### src/rtl/cpu_seq_pkg.sv
// Shared constants for the CPU command sequencer: command field layout,
// default command width and the sequencer FSM state encoding.
package cpu_seq_pkg;

  localparam int CMD_W_DEFAULT = 17;

  localparam int CMD_LOAD_BIT = 16;
  localparam int CMD_CIN_BIT  = 15;
  localparam int CMD_OP_MSB   = 14;
  localparam int CMD_OP_LSB   = 8;

  typedef enum logic [2:0] {
    ST_IDLE    = 3'd0,
    ST_ISSUE   = 3'd1,
    ST_EXEC    = 3'd2,
    ST_CAPTURE = 3'd3,
    ST_HOLD    = 3'd4
  } seq_state_e;

endpackage

### src/rtl/cpu_cmd_fifo.sv
// Synchronous command FIFO for the sequencer; read data is taken directly
// from flop storage at the head pointer, so a pop consumes the visible word.
module cpu_cmd_fifo #(
  parameter int DEPTH = 4,
  parameter int W     = 17
) (
  input  logic         clk,
  input  logic         rst,
  input  logic         push,
  input  logic [W-1:0] wr_data,
  input  logic         pop,
  output logic [W-1:0] rd_data,
  output logic         full,
  output logic         empty
);

  localparam int AW = $clog2(DEPTH);
  localparam logic [AW:0] PTR_ONE = 1;

  logic [W-1:0] mem_q [DEPTH];
  logic [AW:0]  wr_ptr_q, wr_ptr_d;
  logic [AW:0]  rd_ptr_q, rd_ptr_d;
  logic         do_push, do_pop;

  // Extra pointer MSB distinguishes full from empty when low bits match.
  assign empty   = (wr_ptr_q == rd_ptr_q);
  assign full    = (wr_ptr_q[AW] != rd_ptr_q[AW]) &&
                   (wr_ptr_q[AW-1:0] == rd_ptr_q[AW-1:0]);
  assign do_push = push && !full;
  assign do_pop  = pop && !empty;
  assign rd_data = mem_q[rd_ptr_q[AW-1:0]];

  always_comb begin
    wr_ptr_d = wr_ptr_q;
    rd_ptr_d = rd_ptr_q;
    if (do_push) wr_ptr_d = wr_ptr_q + PTR_ONE;
    if (do_pop)  rd_ptr_d = rd_ptr_q + PTR_ONE;
  end

  always_ff @(posedge clk) begin
    if (rst) begin
      wr_ptr_q <= '0;
      rd_ptr_q <= '0;
    end else begin
      wr_ptr_q <= wr_ptr_d;
      rd_ptr_q <= rd_ptr_d;
    end
  end

  always_ff @(posedge clk) begin
    if (do_push) mem_q[wr_ptr_q[AW-1:0]] <= wr_data;
  end

endmodule

### src/rtl/cpu_cmd_sequencer.sv
// Feeds buffered host commands to the register/ALU CPU as single ce pulses and
// returns accumulator results. Define CPU_SEQ_OP_COUNT_EN to add op_count.
module cpu_cmd_sequencer
  import cpu_seq_pkg::*;
#(
  parameter int FIFO_DEPTH = 4,
  parameter int CMD_W      = CMD_W_DEFAULT
) (
  input  logic             clk,
  input  logic             rst,
  input  logic [CMD_W-1:0] cmd_data,
  input  logic             cmd_valid,
  output logic             cmd_ready,
  output logic [7:0]       cpu_data_in,
  output logic [6:0]       cpu_opcode,
  output logic             cpu_cin,
  output logic             cpu_load,
  output logic             cpu_ce,
  input  logic [7:0]       cpu_data_out,
  input  logic             cpu_cout,
  output logic [7:0]       res_data,
  output logic             res_cout,
  output logic             res_valid,
  input  logic             res_ready,
`ifdef CPU_SEQ_OP_COUNT_EN
  output logic             busy,
  output logic [15:0]      op_count
`else
  output logic             busy
`endif
);

  logic [CMD_W-1:0] fifo_rd_data;
  logic             fifo_full, fifo_empty, fifo_push, fifo_pop;

  seq_state_e state_q, state_d;
  logic [7:0] data_in_q, data_in_d;
  logic [6:0] opcode_q, opcode_d;
  logic       cin_q, cin_d;
  logic       load_q, load_d;
  logic       ce_q, ce_d;
  logic [7:0] res_data_q, res_data_d;
  logic       res_cout_q, res_cout_d;
  logic       res_valid_q, res_valid_d;
  logic       result_taken;

  assign cmd_ready = !fifo_full;
  assign fifo_push = cmd_valid && !fifo_full;
  assign fifo_pop  = (state_q == ST_IDLE) && !fifo_empty;

  cpu_cmd_fifo #(
    .DEPTH (FIFO_DEPTH),
    .W     (CMD_W)
  ) u_fifo (
    .clk     (clk),
    .rst     (rst),
    .push    (fifo_push),
    .wr_data (cmd_data),
    .pop     (fifo_pop),
    .rd_data (fifo_rd_data),
    .full    (fifo_full),
    .empty   (fifo_empty)
  );

  always_comb begin
    state_d      = state_q;
    data_in_d    = data_in_q;
    opcode_d     = opcode_q;
    cin_d        = cin_q;
    load_d       = 1'b0;
    ce_d         = 1'b0;
    res_data_d   = res_data_q;
    res_cout_d   = res_cout_q;
    res_valid_d  = res_valid_q;
    result_taken = 1'b0;
    case (state_q)
      ST_IDLE: begin
        // ce/load are set on entry to ISSUE so they are high only during ISSUE.
        if (!fifo_empty) begin
          data_in_d = fifo_rd_data[7:0];
          opcode_d  = fifo_rd_data[CMD_OP_MSB:CMD_OP_LSB];
          cin_d     = fifo_rd_data[CMD_CIN_BIT];
          load_d    = fifo_rd_data[CMD_LOAD_BIT];
          ce_d      = 1'b1;
          state_d   = ST_ISSUE;
        end
      end
      ST_ISSUE:   state_d = load_q ? ST_IDLE : ST_EXEC;
      ST_EXEC:    state_d = ST_CAPTURE;
      ST_CAPTURE: begin
        res_data_d  = cpu_data_out;
        res_cout_d  = cpu_cout;
        res_valid_d = 1'b1;
        state_d     = ST_HOLD;
      end
      ST_HOLD: begin
        if (res_ready) begin
          res_valid_d  = 1'b0;
          result_taken = 1'b1;
          state_d      = ST_IDLE;
        end
      end
      default: state_d = ST_IDLE;
    endcase
  end

  always_ff @(posedge clk) begin
    if (rst) begin
      state_q     <= ST_IDLE;
      data_in_q   <= '0;
      opcode_q    <= '0;
      cin_q       <= 1'b0;
      load_q      <= 1'b0;
      ce_q        <= 1'b0;
      res_data_q  <= '0;
      res_cout_q  <= 1'b0;
      res_valid_q <= 1'b0;
    end else begin
      state_q     <= state_d;
      data_in_q   <= data_in_d;
      opcode_q    <= opcode_d;
      cin_q       <= cin_d;
      load_q      <= load_d;
      ce_q        <= ce_d;
      res_data_q  <= res_data_d;
      res_cout_q  <= res_cout_d;
      res_valid_q <= res_valid_d;
    end
  end

  assign cpu_data_in = data_in_q;
  assign cpu_opcode  = opcode_q;
  assign cpu_cin     = cin_q;
  assign cpu_load    = load_q;
  assign cpu_ce      = ce_q;
  assign res_data    = res_data_q;
  assign res_cout    = res_cout_q;
  assign res_valid   = res_valid_q;
  assign busy        = (state_q != ST_IDLE) || !fifo_empty;

`ifdef CPU_SEQ_OP_COUNT_EN
  logic [15:0] op_count_q, op_count_d;

  always_comb begin
    op_count_d = op_count_q;
    if (result_taken) op_count_d = op_count_q + 16'd1;
  end

  always_ff @(posedge clk) begin
    if (rst) op_count_q <= '0;
    else     op_count_q <= op_count_d;
  end

  assign op_count = op_count_q;
`else
  logic unused_result_taken;
  assign unused_result_taken = result_taken;
`endif

endmodule

### config.mk
export PLATFORM = asap7
export DESIGN_NAME = cpu_cmd_sequencer
export DESIGN_NICKNAME = d
export VERILOG_FILES = /design/src/rtl/cpu_seq_pkg.sv /design/src/rtl/cpu_cmd_fifo.sv /design/src/rtl/cpu_cmd_sequencer.sv
export SDC_FILE = /design/constraint.sdc
export NUM_CORES = 1
export LEC_CHECK = 0
export BUFFER_PORTS_ARGS = -buffer_cell BUFx2_ASAP7_75t_R
export CAP_MARGIN = 10
export CORE_ASPECT_RATIO = 0.5
export CORE_MARGIN = 1.2
export CORE_UTILIZATION = 45
export CORNER = TC
export DETAILED_ROUTE_END_ITERATION = 16
export GPL_TIMING_DRIVEN = 1
export PLACE_DENSITY = 0.73
export SLEW_MARGIN = 0
export SYNTH_ARGS = -nofsm -noshare
export SYNTH_HDL_FRONTEND = slang
export SYNTH_HIERARCHICAL = 1
export SYNTH_MINIMUM_KEEP_SIZE = 0
export SYNTH_SLANG_ARGS = --single-unit
### constraint.sdc
# times in ps, capacitances in fF
create_clock -name clk -period 333 [get_ports clk]
set_input_delay 0 -clock clk [delete_from_list [all_inputs] [get_ports clk]]
set_output_delay 0 -clock clk [all_outputs]
set_load 1 [all_outputs]
# Word-level counts from Yosys, hierarchy flattened
# Memory sizes are Yosys's and may differ from the RTL's. A register that Yosys moved wholly into a read port is not among the register bits.
# Cells that the tools add are included.
word_totals:
  ff_bits: 37
  ramBits: 68
  inputBits: 30
  output_inout_bits: 30
  wordCells: 52
  n_memories: 1
mem_list:
  columns: ["memory", "depth", "word_bits", "rd", "rd_clocked_by_memory_dff", "write_ports", "line_no", "text"]
  rows:
  - ["u_fifo.mem_q", 4, 17, 1, 1, 1, "cpu_cmd_fifo.sv:20", "logic [W-1:0] mem_q [DEPTH];"]
classes:
  n_addsub: 2
  eq_ne: 9
  n_mux: 11
  bitwise_logic: 2
  reduce_logical: 16
ops:
  columns: ["op", "n"]
  rows:
  - ["$pmux W3 S5", 1]
  - ["$add A3 B1 Y3 const B", 2]
  - ["$eq A3 B2 Y1 const B", 2]
  - ["$mux W2", 3]
  - ["$mux W3", 2]
  - ["$reduce_and A2 Y1", 3]
  - ["$logic_and A1 B1 Y1", 5]
  - ["$mux W1", 4]
  - ["$ne A2 B2 Y1 const B", 2]
  - ["$eq A3 B1 Y1 const B", 1]
  - ["$eq A3 B3 Y1", 1]
  - ["$eq A3 B3 Y1 const B", 1]
  - ["$logic_not A3 Y1", 1]
  - ["$reduce_bool A3 Y1", 1]
  - ["$reduce_or A3 Y1", 1]
  - ["$eq A2 B2 Y1", 1]
  - ["$logic_not A1 Y1", 2]
  - ["$not A1 Y1", 2]
  - ["$pmux W1 S2", 1]
  - ["$reduce_bool A2 Y1", 1]
  - ["$reduce_or A2 Y1", 1]
  - ["$logic_or A1 B1 Y1", 1]
  - ["$ne A1 B1 Y1", 1]

# Depth between registers and ports, before layout
# Gate-level depths: netlist (run 1).
depth:
  ltp_word: 7
  mapped_depth: 11
  ltp_nobuf: 8

# By module
# The synthesis (run 1) kept the hierarchy.
modules_own_cells:
  columns: ["module", "instances", "cells_each", "area_each_um2", "seq_area_each_um2"]
  rows:
  - ["cpu_cmd_fifo", 1, 425, 53.421, 22.162]
  - ["cpu_cmd_sequencer", 1, 146, 19.012, 9.040]

# Worst setup path before layout (run 1)
# Ideal clock, no wire load.
synth_path:
  path_type: "flip-flop to flip-flop"
  from: "reg u_fifo.wr_ptr_q[0]"
  to: "mem u_fifo.mem_q[2][12]"
  setup_ps: 20.8
  arrival_time_ps: 301.7
  required_ps: 312.2
  path_slack_ps: 10.5
  path_stages_with_launch: 11
  path_buffers: 2
  synth_period_minus_slack_ps: 322.5
  path_cell_list: "DFFHQNx1 XNOR2x2 AND3x1 INVx1 AND2x2 INVx1 AO31x2 BUFx6f OR3x2 BUFx6f AOI21x1"
synth_via:
  elab_chain_len: 7
synth_rtl:
  columns: ["item", "line_no", "text"]
  rows:
  - ["start: declaration", "cpu_cmd_fifo.sv:21", "logic [AW:0] wr_ptr_q, wr_ptr_d;"]
  - ["start signal: assignment", "cpu_cmd_fifo.sv:45", "wr_ptr_q <= wr_ptr_d;"]
  - ["$eq A2 B2 Y1", "cpu_cmd_fifo.sv:28", "(wr_ptr_q[AW-1:0] == rd_ptr_q[AW-1:0]);"]
  - ["$logic_and A1 B1 Y1", "cpu_cmd_fifo.sv:27", "assign full = (wr_ptr_q[AW] != rd_ptr_q[AW]) &&"]
  - ["net fifo_full", "cpu_cmd_sequencer.sv:34", "logic fifo_full, fifo_empty, fifo_push, fifo_pop;"]
  - ["$logic_not A1 Y1", null, null]
  - ["net cmd_ready", "cpu_cmd_sequencer.sv:13", "output logic cmd_ready,"]
  - ["$logic_and A1 B1 Y1", "cpu_cmd_sequencer.sv:48", "assign fifo_push = cmd_valid && !fifo_full;"]
  - ["net fifo_push", "cpu_cmd_sequencer.sv:34", null]
  - ["$logic_and A1 B1 Y1", "cpu_cmd_fifo.sv:29", "assign do_push = push && !full;"]
  - ["$mux W1", "cpu_cmd_fifo.sv:51", "if (do_push) mem_q[wr_ptr_q[AW-1:0]] <= wr_data;"]
  - ["$mux W1 (not written as such)", "cpu_cmd_fifo.sv:51", null]
  - ["end: declaration", "cpu_cmd_fifo.sv:20", null]
# The timed path passes the listed nets, and every way through them passes these cells.

# Final worst setup path (run 1)
layout_path:
  from: "reg u_fifo.rd_ptr_q[2]"
  to: "out busy"
layout_via:
  elab_chain_len: 3
layout_rtl:
  columns: ["item", "line_no", "text"]
  rows:
  - ["start: declaration", "cpu_cmd_fifo.sv:22", "logic [AW:0] rd_ptr_q, rd_ptr_d;"]
  - ["start signal: assignment", "cpu_cmd_fifo.sv:46", "rd_ptr_q <= rd_ptr_d;"]
  - ["$eq A3 B3 Y1", "cpu_cmd_fifo.sv:26", "assign empty = (wr_ptr_q == rd_ptr_q);"]
  - ["net fifo_empty", "cpu_cmd_sequencer.sv:34", null]
  - ["$logic_not A1 Y1", "cpu_cmd_sequencer.sv:139", "assign busy = (state_q != ST_IDLE) || !fifo_empty;"]
  - ["$logic_or A1 B1 Y1", "cpu_cmd_sequencer.sv:139", null]
  - ["end: declaration", "cpu_cmd_sequencer.sv:29", "output logic busy"]
# The timed path passes the listed nets, and every way through them passes these cells.

==> impl_metrics.ini, run 1 <==
[yosys]
yosysWarnings = 33
synthCells = 571
syn-num-nets = 601
ys_types = 31
syn-cell-area_um2 = 72.43
synth-compound-area-share = 0.2361
seq_area_frac_synth = 0.4308
synthAdderAreaFrac = 0
syn_area_per_cell_um2 = 0.1269
synth-xor-area-share = 0.01590
yosys.area_share.simple = 0.2041
ys_ff_latch = 107
synth_comb_area_leader = compound AO/OA/AOI/OAI gates

[die]
rows = 32
die_y_um = 11.37
core_area_um2 = 154.4
die_w_um = 20.34
die_area_um2 = 231.3
start_util = 0.4690
io_pins = 60

[worst_hold_path]
hp-class = primary input to flop
hp-start = cmd_data[10]

[routing]
m3WireLength_um = 666
drt_iter0_drc = 141
top_layer = M5
drt_first_pass_iters = 4
routed_via_density = 7.135
drc = 0
postRouteAntennaNets = 0
wire_per_inst_um = 1.958
wl_m4_um = 160
vias = 5494
wl_um = 1508
wl_m2_um = 637

[finish]
mostFrequentLayoutCell = BUFx2
nFillCells = 763
layout_common_cells = 142 x BUFx2, 106 x DFFHQNx1, 95 x INVx1
syn_to_final_growth_pct = 17.49
n_antenna_cell = 0
drive_gt1_frac = 0.4363
nNetsFinal = 732

[critical_path]
critPathLaunch = u_fifo/rd_ptr_q[2]$_SDFFE_PP0P_
cpPeakStageDelay_ps = 59
r2r-start = u_fifo/wr_ptr_q[1]$_SDFFE_PP0P_
critPathKind = flop to output pin
cp_slowest_cell = DFFHQNx1
critPathCaptureType = output pin
crit_required_ps = 333
cp_num_buf_inv = 4
cp_top_family = buffers and inverters
cp-start-kind = flop
crit_arrival_ps = 315
crit_fanout = 18
crit_chain = BUFx3, XNOR2x2, AND3x1, BUFx6f, INVx1, OR2x2, BUFx2

[power]
totalPowerFinal_w = 0.001513
powerDensity_mw_per_mm2 = 17780
p_leak_nw = 74.05
peakVddDrop_uv = 4712

[global_route]
grt_pass1_wl_um = 2384
grt_pass1_vias = 4931
grt_max_degree = 69
grt_overflow = 0
grt.total_usage = 0.08001

[place]
gp_congestion = 0.5568
portBuffers = 59
dp_hpwl_um = 954.4

[clock_network]
cts_root_buf = BUFx4
cts_tree = built
cts_buffer_depth = 2
postCtsSetupBuffers = 0
cts_sinks = 107
numCtsBuffers = 9
clkTransAtPathRegs_ps = 30
htreeDepth = 3
insertion_delay_ps = 66

[timing]
tns_ps = 0
relSlewSlack = 0.4943
setup_viol = 0
tightest_slew_ps = 161.8
maxSlewViolCount = 0
period_share = 0.9462
rsz0062_at_grt = no
min_period_ps = 315.1
skew_ps = 4.382
hold_violations = 0
max_freq_mhz = 3174

[run_status]
status = finished clean

[flow_run]
max_cap_viol_count = 0
## metal layers
| metal | up-vias | track usage |
|---|---|---|
| M5 | 0 | 0.02196 |
| M6 | 0 | 0 |
| M3 | 369 | 0.1485 |
| M2 | 2883 | 0.1983 |
| M4 | 45 | 0.02102 |
| M1 | 2197 | - |
| M7 | - | 0 |
## cell type report
cell class | instances | area, µm² | share of cell area
Tap cell | 64 | 1.866 | 0.02193
Clock inverter | 2 | 0.1750 | 0.002056
Clock buffer | 13 | 1.750 | 0.02056
Timing Repair Buffer | 167 | 12.90 | 0.1516
Multi-Input combinational cell | 322 | 33.04 | 0.3882
Inverter | 95 | 4.155 | 0.04883
Sequential cell | 107 | 31.22 | 0.3668
## power by group
part	switching [W]	internal [W]	total (W)
registers	0.0000603	0.000624	0.000684
logic	0.000277	0.000325	0.000602
clock network	0.000124	0.000103	0.000227
## state kept, by name, summed over array words and instances, names as in the netlist, 3 cells and up, named ones only
register	cells
cpu_data_in	8
cpu_opcode	7
res_data	8
state_q	3
u_fifo/mem_q	68
u_fifo/rd_ptr_q	3
u_fifo/wr_ptr_q	3
## path summary, 6_finish.rpt
| path | to | slack, ps | cells past startpoint |
|---|---|---|---|
| setup / recovery | busy | 18 | 7 |
| hold / removal | u_fifo/mem_q[1][10]$_DFFE_PP_ | 4 | 5 |
| setup reg to reg | u_fifo/mem_q[0][6]$_DFFE_PP_ | 19 | 9 |
| hold reg to reg | u_fifo/mem_q[1][12]$_DFFE_PP_ | 53 | 1 |
## worst register-to-register path, stage delays in order, from the launching register on
cell and delay [ps]:
DFFHQNx1 71, XNOR2x1 37, AND3x1 30, INVx1 10, AND2x2 25, NAND3x1 19
AO31x2 32, BUFx3 32, OA21x2 32, BUFx2 17
## cells in the mapped netlist
| cell | count | area share |
|---|---|---|
| AND3x1 | 7 | 0.0085 |
| AO21x1 | 45 | 0.054 |
| BUFx6f | 5 | 0.010 |
| OAI21x1 | 2 | 0.0032 |
| NOR2x2 | 1 | 0.0020 |
| NAND3x2 | 1 | 0.0040 |
| XNOR2x2 | 3 | 0.0066 |
| BUFx2 | 37 | 0.037 |
| AND2x2 | 4 | 0.0048 |
| XOR2x2 | 2 | 0.0044 |
| NAND3x1 | 1 | 0.0022 |
| OA21x2 | 53 | 0.075 |
| OR5x1 | 1 | 0.0016 |
| OA31x2 | 3 | 0.0091 |
| AOI21x1 | 4 | 0.0064 |
| OR3x2 | 1 | 0.0014 |
| OA211x2 | 43 | 0.069 |
| BUFx12f | 1 | 0.0036 |
| OR3x1 | 16 | 0.019 |
| AO31x2 | 2 | 0.0064 |
| BUFx3 | 4 | 0.0048 |
| AND4x1 | 37 | 0.052 |
| OR4x1 | 27 | 0.038 |
| DFFHQNx1 | 107 | 0.43 |
| XNOR2x1 | 1 | 0.0024 |
| INVx1 | 95 | 0.057 |
| XOR2x1 | 1 | 0.0024 |
| AO21x2 | 9 | 0.013 |
| NOR2x1 | 3 | 0.0036 |
| OR2x2 | 3 | 0.0036 |
| NAND2x1 | 52 | 0.063 |
## timing repair
| action | 4_1_cts | 5_1_grt |
|---|---|---|
| endpoints found under the hold margin | 88 | 0 |
| gates resized for setup | 0 | 3 |
| setup endpoints to repair | 0 | 1 |
| hold buffers | 82 | 0 |
## kinds of logic (layout without fill, tap and decap cells)
logic type	Yosys count	after routing
buf+inv	142	277
xor+xnor	7	7
compound gates	161	161
simple gates	154	154
flops	107	107
## metrics by stage
stage | instance area (µm²) | util | setup WS, ps | hold WS (ps) | instances
after floorplan | 72.43 | - | 10.53 | 10.34 | 571
after global placement | 77.14 | 0.4995 | 25.28 | 31.65 | 673
after detailed placement | 77.14 | 0.4995 | 22.28 | 32.00 | 673
after CTS | 85.05 | 0.5507 | 8.085 | 0.8596 | 770
after global routing | 85.10 | 0.5511 | 5.395 | 1.123 | 770
final | 85.10 | 0.5511 | 17.92 | 3.754 | 770
(Power assumes the default switching activity.)
==> run 2: changes to the inputs <==
Settings changed: CORE_ASPECT_RATIO 0.5 to 0.8.
==> run 2 against run 1 <==
Against the previous run:
- wire length down 0.13%
- utilization up 0.74 points
- critical endpoint is now u_fifo/mem_q[0][11]$_DFFE_PP_
- hold slack better by 1.6 ps
- sequential power about the same
- sequential share of layout area down 0.85 points
- design area up 2.4%
==> impl_metrics.ini, run 2 (synthesis results as in run 1) <==
[finish]
n_antenna_cell = 0
final_cell_area_um2 = 87.13
mostFrequentLayoutCell = BUFx2
nNetsFinal = 744
drive_gt1_frac = 0.4465
syn_to_final_growth_pct = 20.29
seqCellArea_um2 = 31.22
post-route-util = 0.5585
nFillCells = 772
layout_common_cells = 150 x BUFx2, 106 x DFFHQNx1, 95 x INVx1
multiInputGateArea_um2 = 33.04
largest_register_ffs = 68

[power]
p_leak_nw = 75.85
powerDensity_mw_per_mm2 = 17730
p_seq_frac = 0.444
p_switching_w = 0.0004754
internal_power_w = 0.001069
pwr-share-clk = 0.168
combPwrFrac = 0.388
peakVddDrop_uv = 6163
swShare = 0.3078

[critical_path]
crit_required_ps = 391
cp-start-kind = flop
cp_num_buf_inv = 3
crit_fanout = 13
cpPeakStageDelay_ps = 73
r2r-start = u_fifo/wr_ptr_q[1]$_SDFFE_PP0P_
critPathLaunch = u_fifo/wr_ptr_q[1]$_SDFFE_PP0P_
cp_slowest_cell = DFFHQNx1
critPathCaptureType = flop
critPathKind = flop to flop
cp_top_family = flip-flops
crit_arrival_ps = 380
crit_chain = XNOR2x1, AND3x1, INVx1, AND2x2, NAND3x1, AO31x2, BUFx3, OA21x2, BUFx2

[timing]
min_period_ps = 321.9
tns_ps = 0
period_share = 0.9668
maxSlewViolCount = 0
max_freq_mhz = 3106
tightest_slew_ps = 159.1
relSlewSlack = 0.5029
setup_viol = 0
skew_ps = 5.199
fin_ws_ps = 11.07
rsz0062_at_grt = no
hold_violations = 0

[clock_network]
clkTransAtPathRegs_ps = 33
cts_buffer_depth = 2
cts_sinks = 107
postCtsSetupBuffers = 0
numCtsBuffers = 9
insertion_delay_ps = 69
htreeDepth = 3
cts_root_buf = BUFx4
cts_tree = built

[global_route]
grt_pass1_wl_um = 2408
grt_pass1_vias = 4899
grt.total_usage = 0.08026
grt_overflow = 0
grt_max_degree = 41

[die]
die_w_um = 16.58
rows = 41
die_area_um2 = 228.0
io_pins = 60
core_area_um2 = 156.0
die_y_um = 13.75
start_util = 0.4643

[routing]
wire_per_inst_um = 1.880
postRouteAntennaNets = 0
m3WireLength_um = 670
wl_m2_um = 651
drc = 0
drt_first_pass_iters = 4
drt_iter0_drc = 158
wl_um = 1506
wl_m4_um = 152
vias = 5544
routed_via_density = 6.921

[run_status]
status = finished clean

[worst_hold_path]
hp-start = cmd_data[12]
hp-class = primary input to flop

[place]
gp_congestion = 0.5699
dpl_cell_area_um2 = 77.93
pre_cts_ws_ps = 23.01
dp_hpwl_um = 1027
portBuffers = 59

[flow_run]
max_cap_viol_count = 0
[run 2: cell types whose count changed in the layout (fill, tap and decap cells not counted), sizes merged]
cell	delta
BUF	+11
CKINVDC	+1
INV	+1
[run 2: layer usage]
metal  vias up  GRT usage  part of all wire
M1        2222          -                 -
M2        2935     0.2007              0.43
M3         351     0.1477              0.44
M4          36    0.02614              0.10
M5           0    0.01804             0.021
M6           0          0                 0
M7           -          0                 0
[run 2: what timing repair did]
action	4_1_cts	5_1_grt
setup endpoints to repair	0	1
hold buffers	88	3
gates resized for setup	0	1
endpoints found under the hold margin	88	5
[run 2: worst reg2reg max path: stages (launching register included)]
cell and delay, ps:
DFFHQNx1 73, XNOR2x1 37, AND3x1 30, INVx1 10, AND2x2 25, NAND3x1 19
AO31x2 33, BUFx3 33, OA21x2 34, BUFx2 17
[run 2: power groups by stage]
stage	logic, W	clock network (W)	registers (W)
3_5_place_dp	0.000566	0	0.000705
4_1_cts	0.000597	0.000261	0.000686
6_report	0.000600	0.000259	0.000686
3_3_place_gp	0.000559	0	0.000704
2_1_floorplan	0.000474	0	0.000702
5_1_grt	0.000629	0.000272	0.000693
[run 2: path summary, 6_finish.rpt]
check                                        to  slack, ps  depth (start not counted)
hold / removal    u_fifo/mem_q[0][12]$_DFFE_PP_          5                          5
hold reg to reg   u_fifo/mem_q[2][12]$_DFFE_PP_         55                          1
setup reg to reg  u_fifo/mem_q[0][11]$_DFFE_PP_         11                          9
setup / recovery  u_fifo/mem_q[0][11]$_DFFE_PP_         11                          9
[run 2: through the flow]
step | std cells | hold WS (ps) | power, W
2_1_floorplan | 571 | 10.34 | 0.001175
3_3_place_gp | 694 | 27.93 | 0.001263
3_5_place_dp | 694 | 28.79 | 0.001271
4_1_cts | 798 | 0.04548 | 0.001544
5_1_grt | 801 | 0.5401 | 0.001594
6_report | 801 | 5.403 | 0.001545
[run 2: final cells by class]
cell class,instances,share of cell area
Inverter,95,0.04769
Timing Repair Buffer,179,0.1583
Tap cell,82,0.02744
Multi-Input combinational cell,322,0.3792
Sequential cell,107,0.3583
Clock inverter,4,0.007195
Clock buffer,12,0.02192
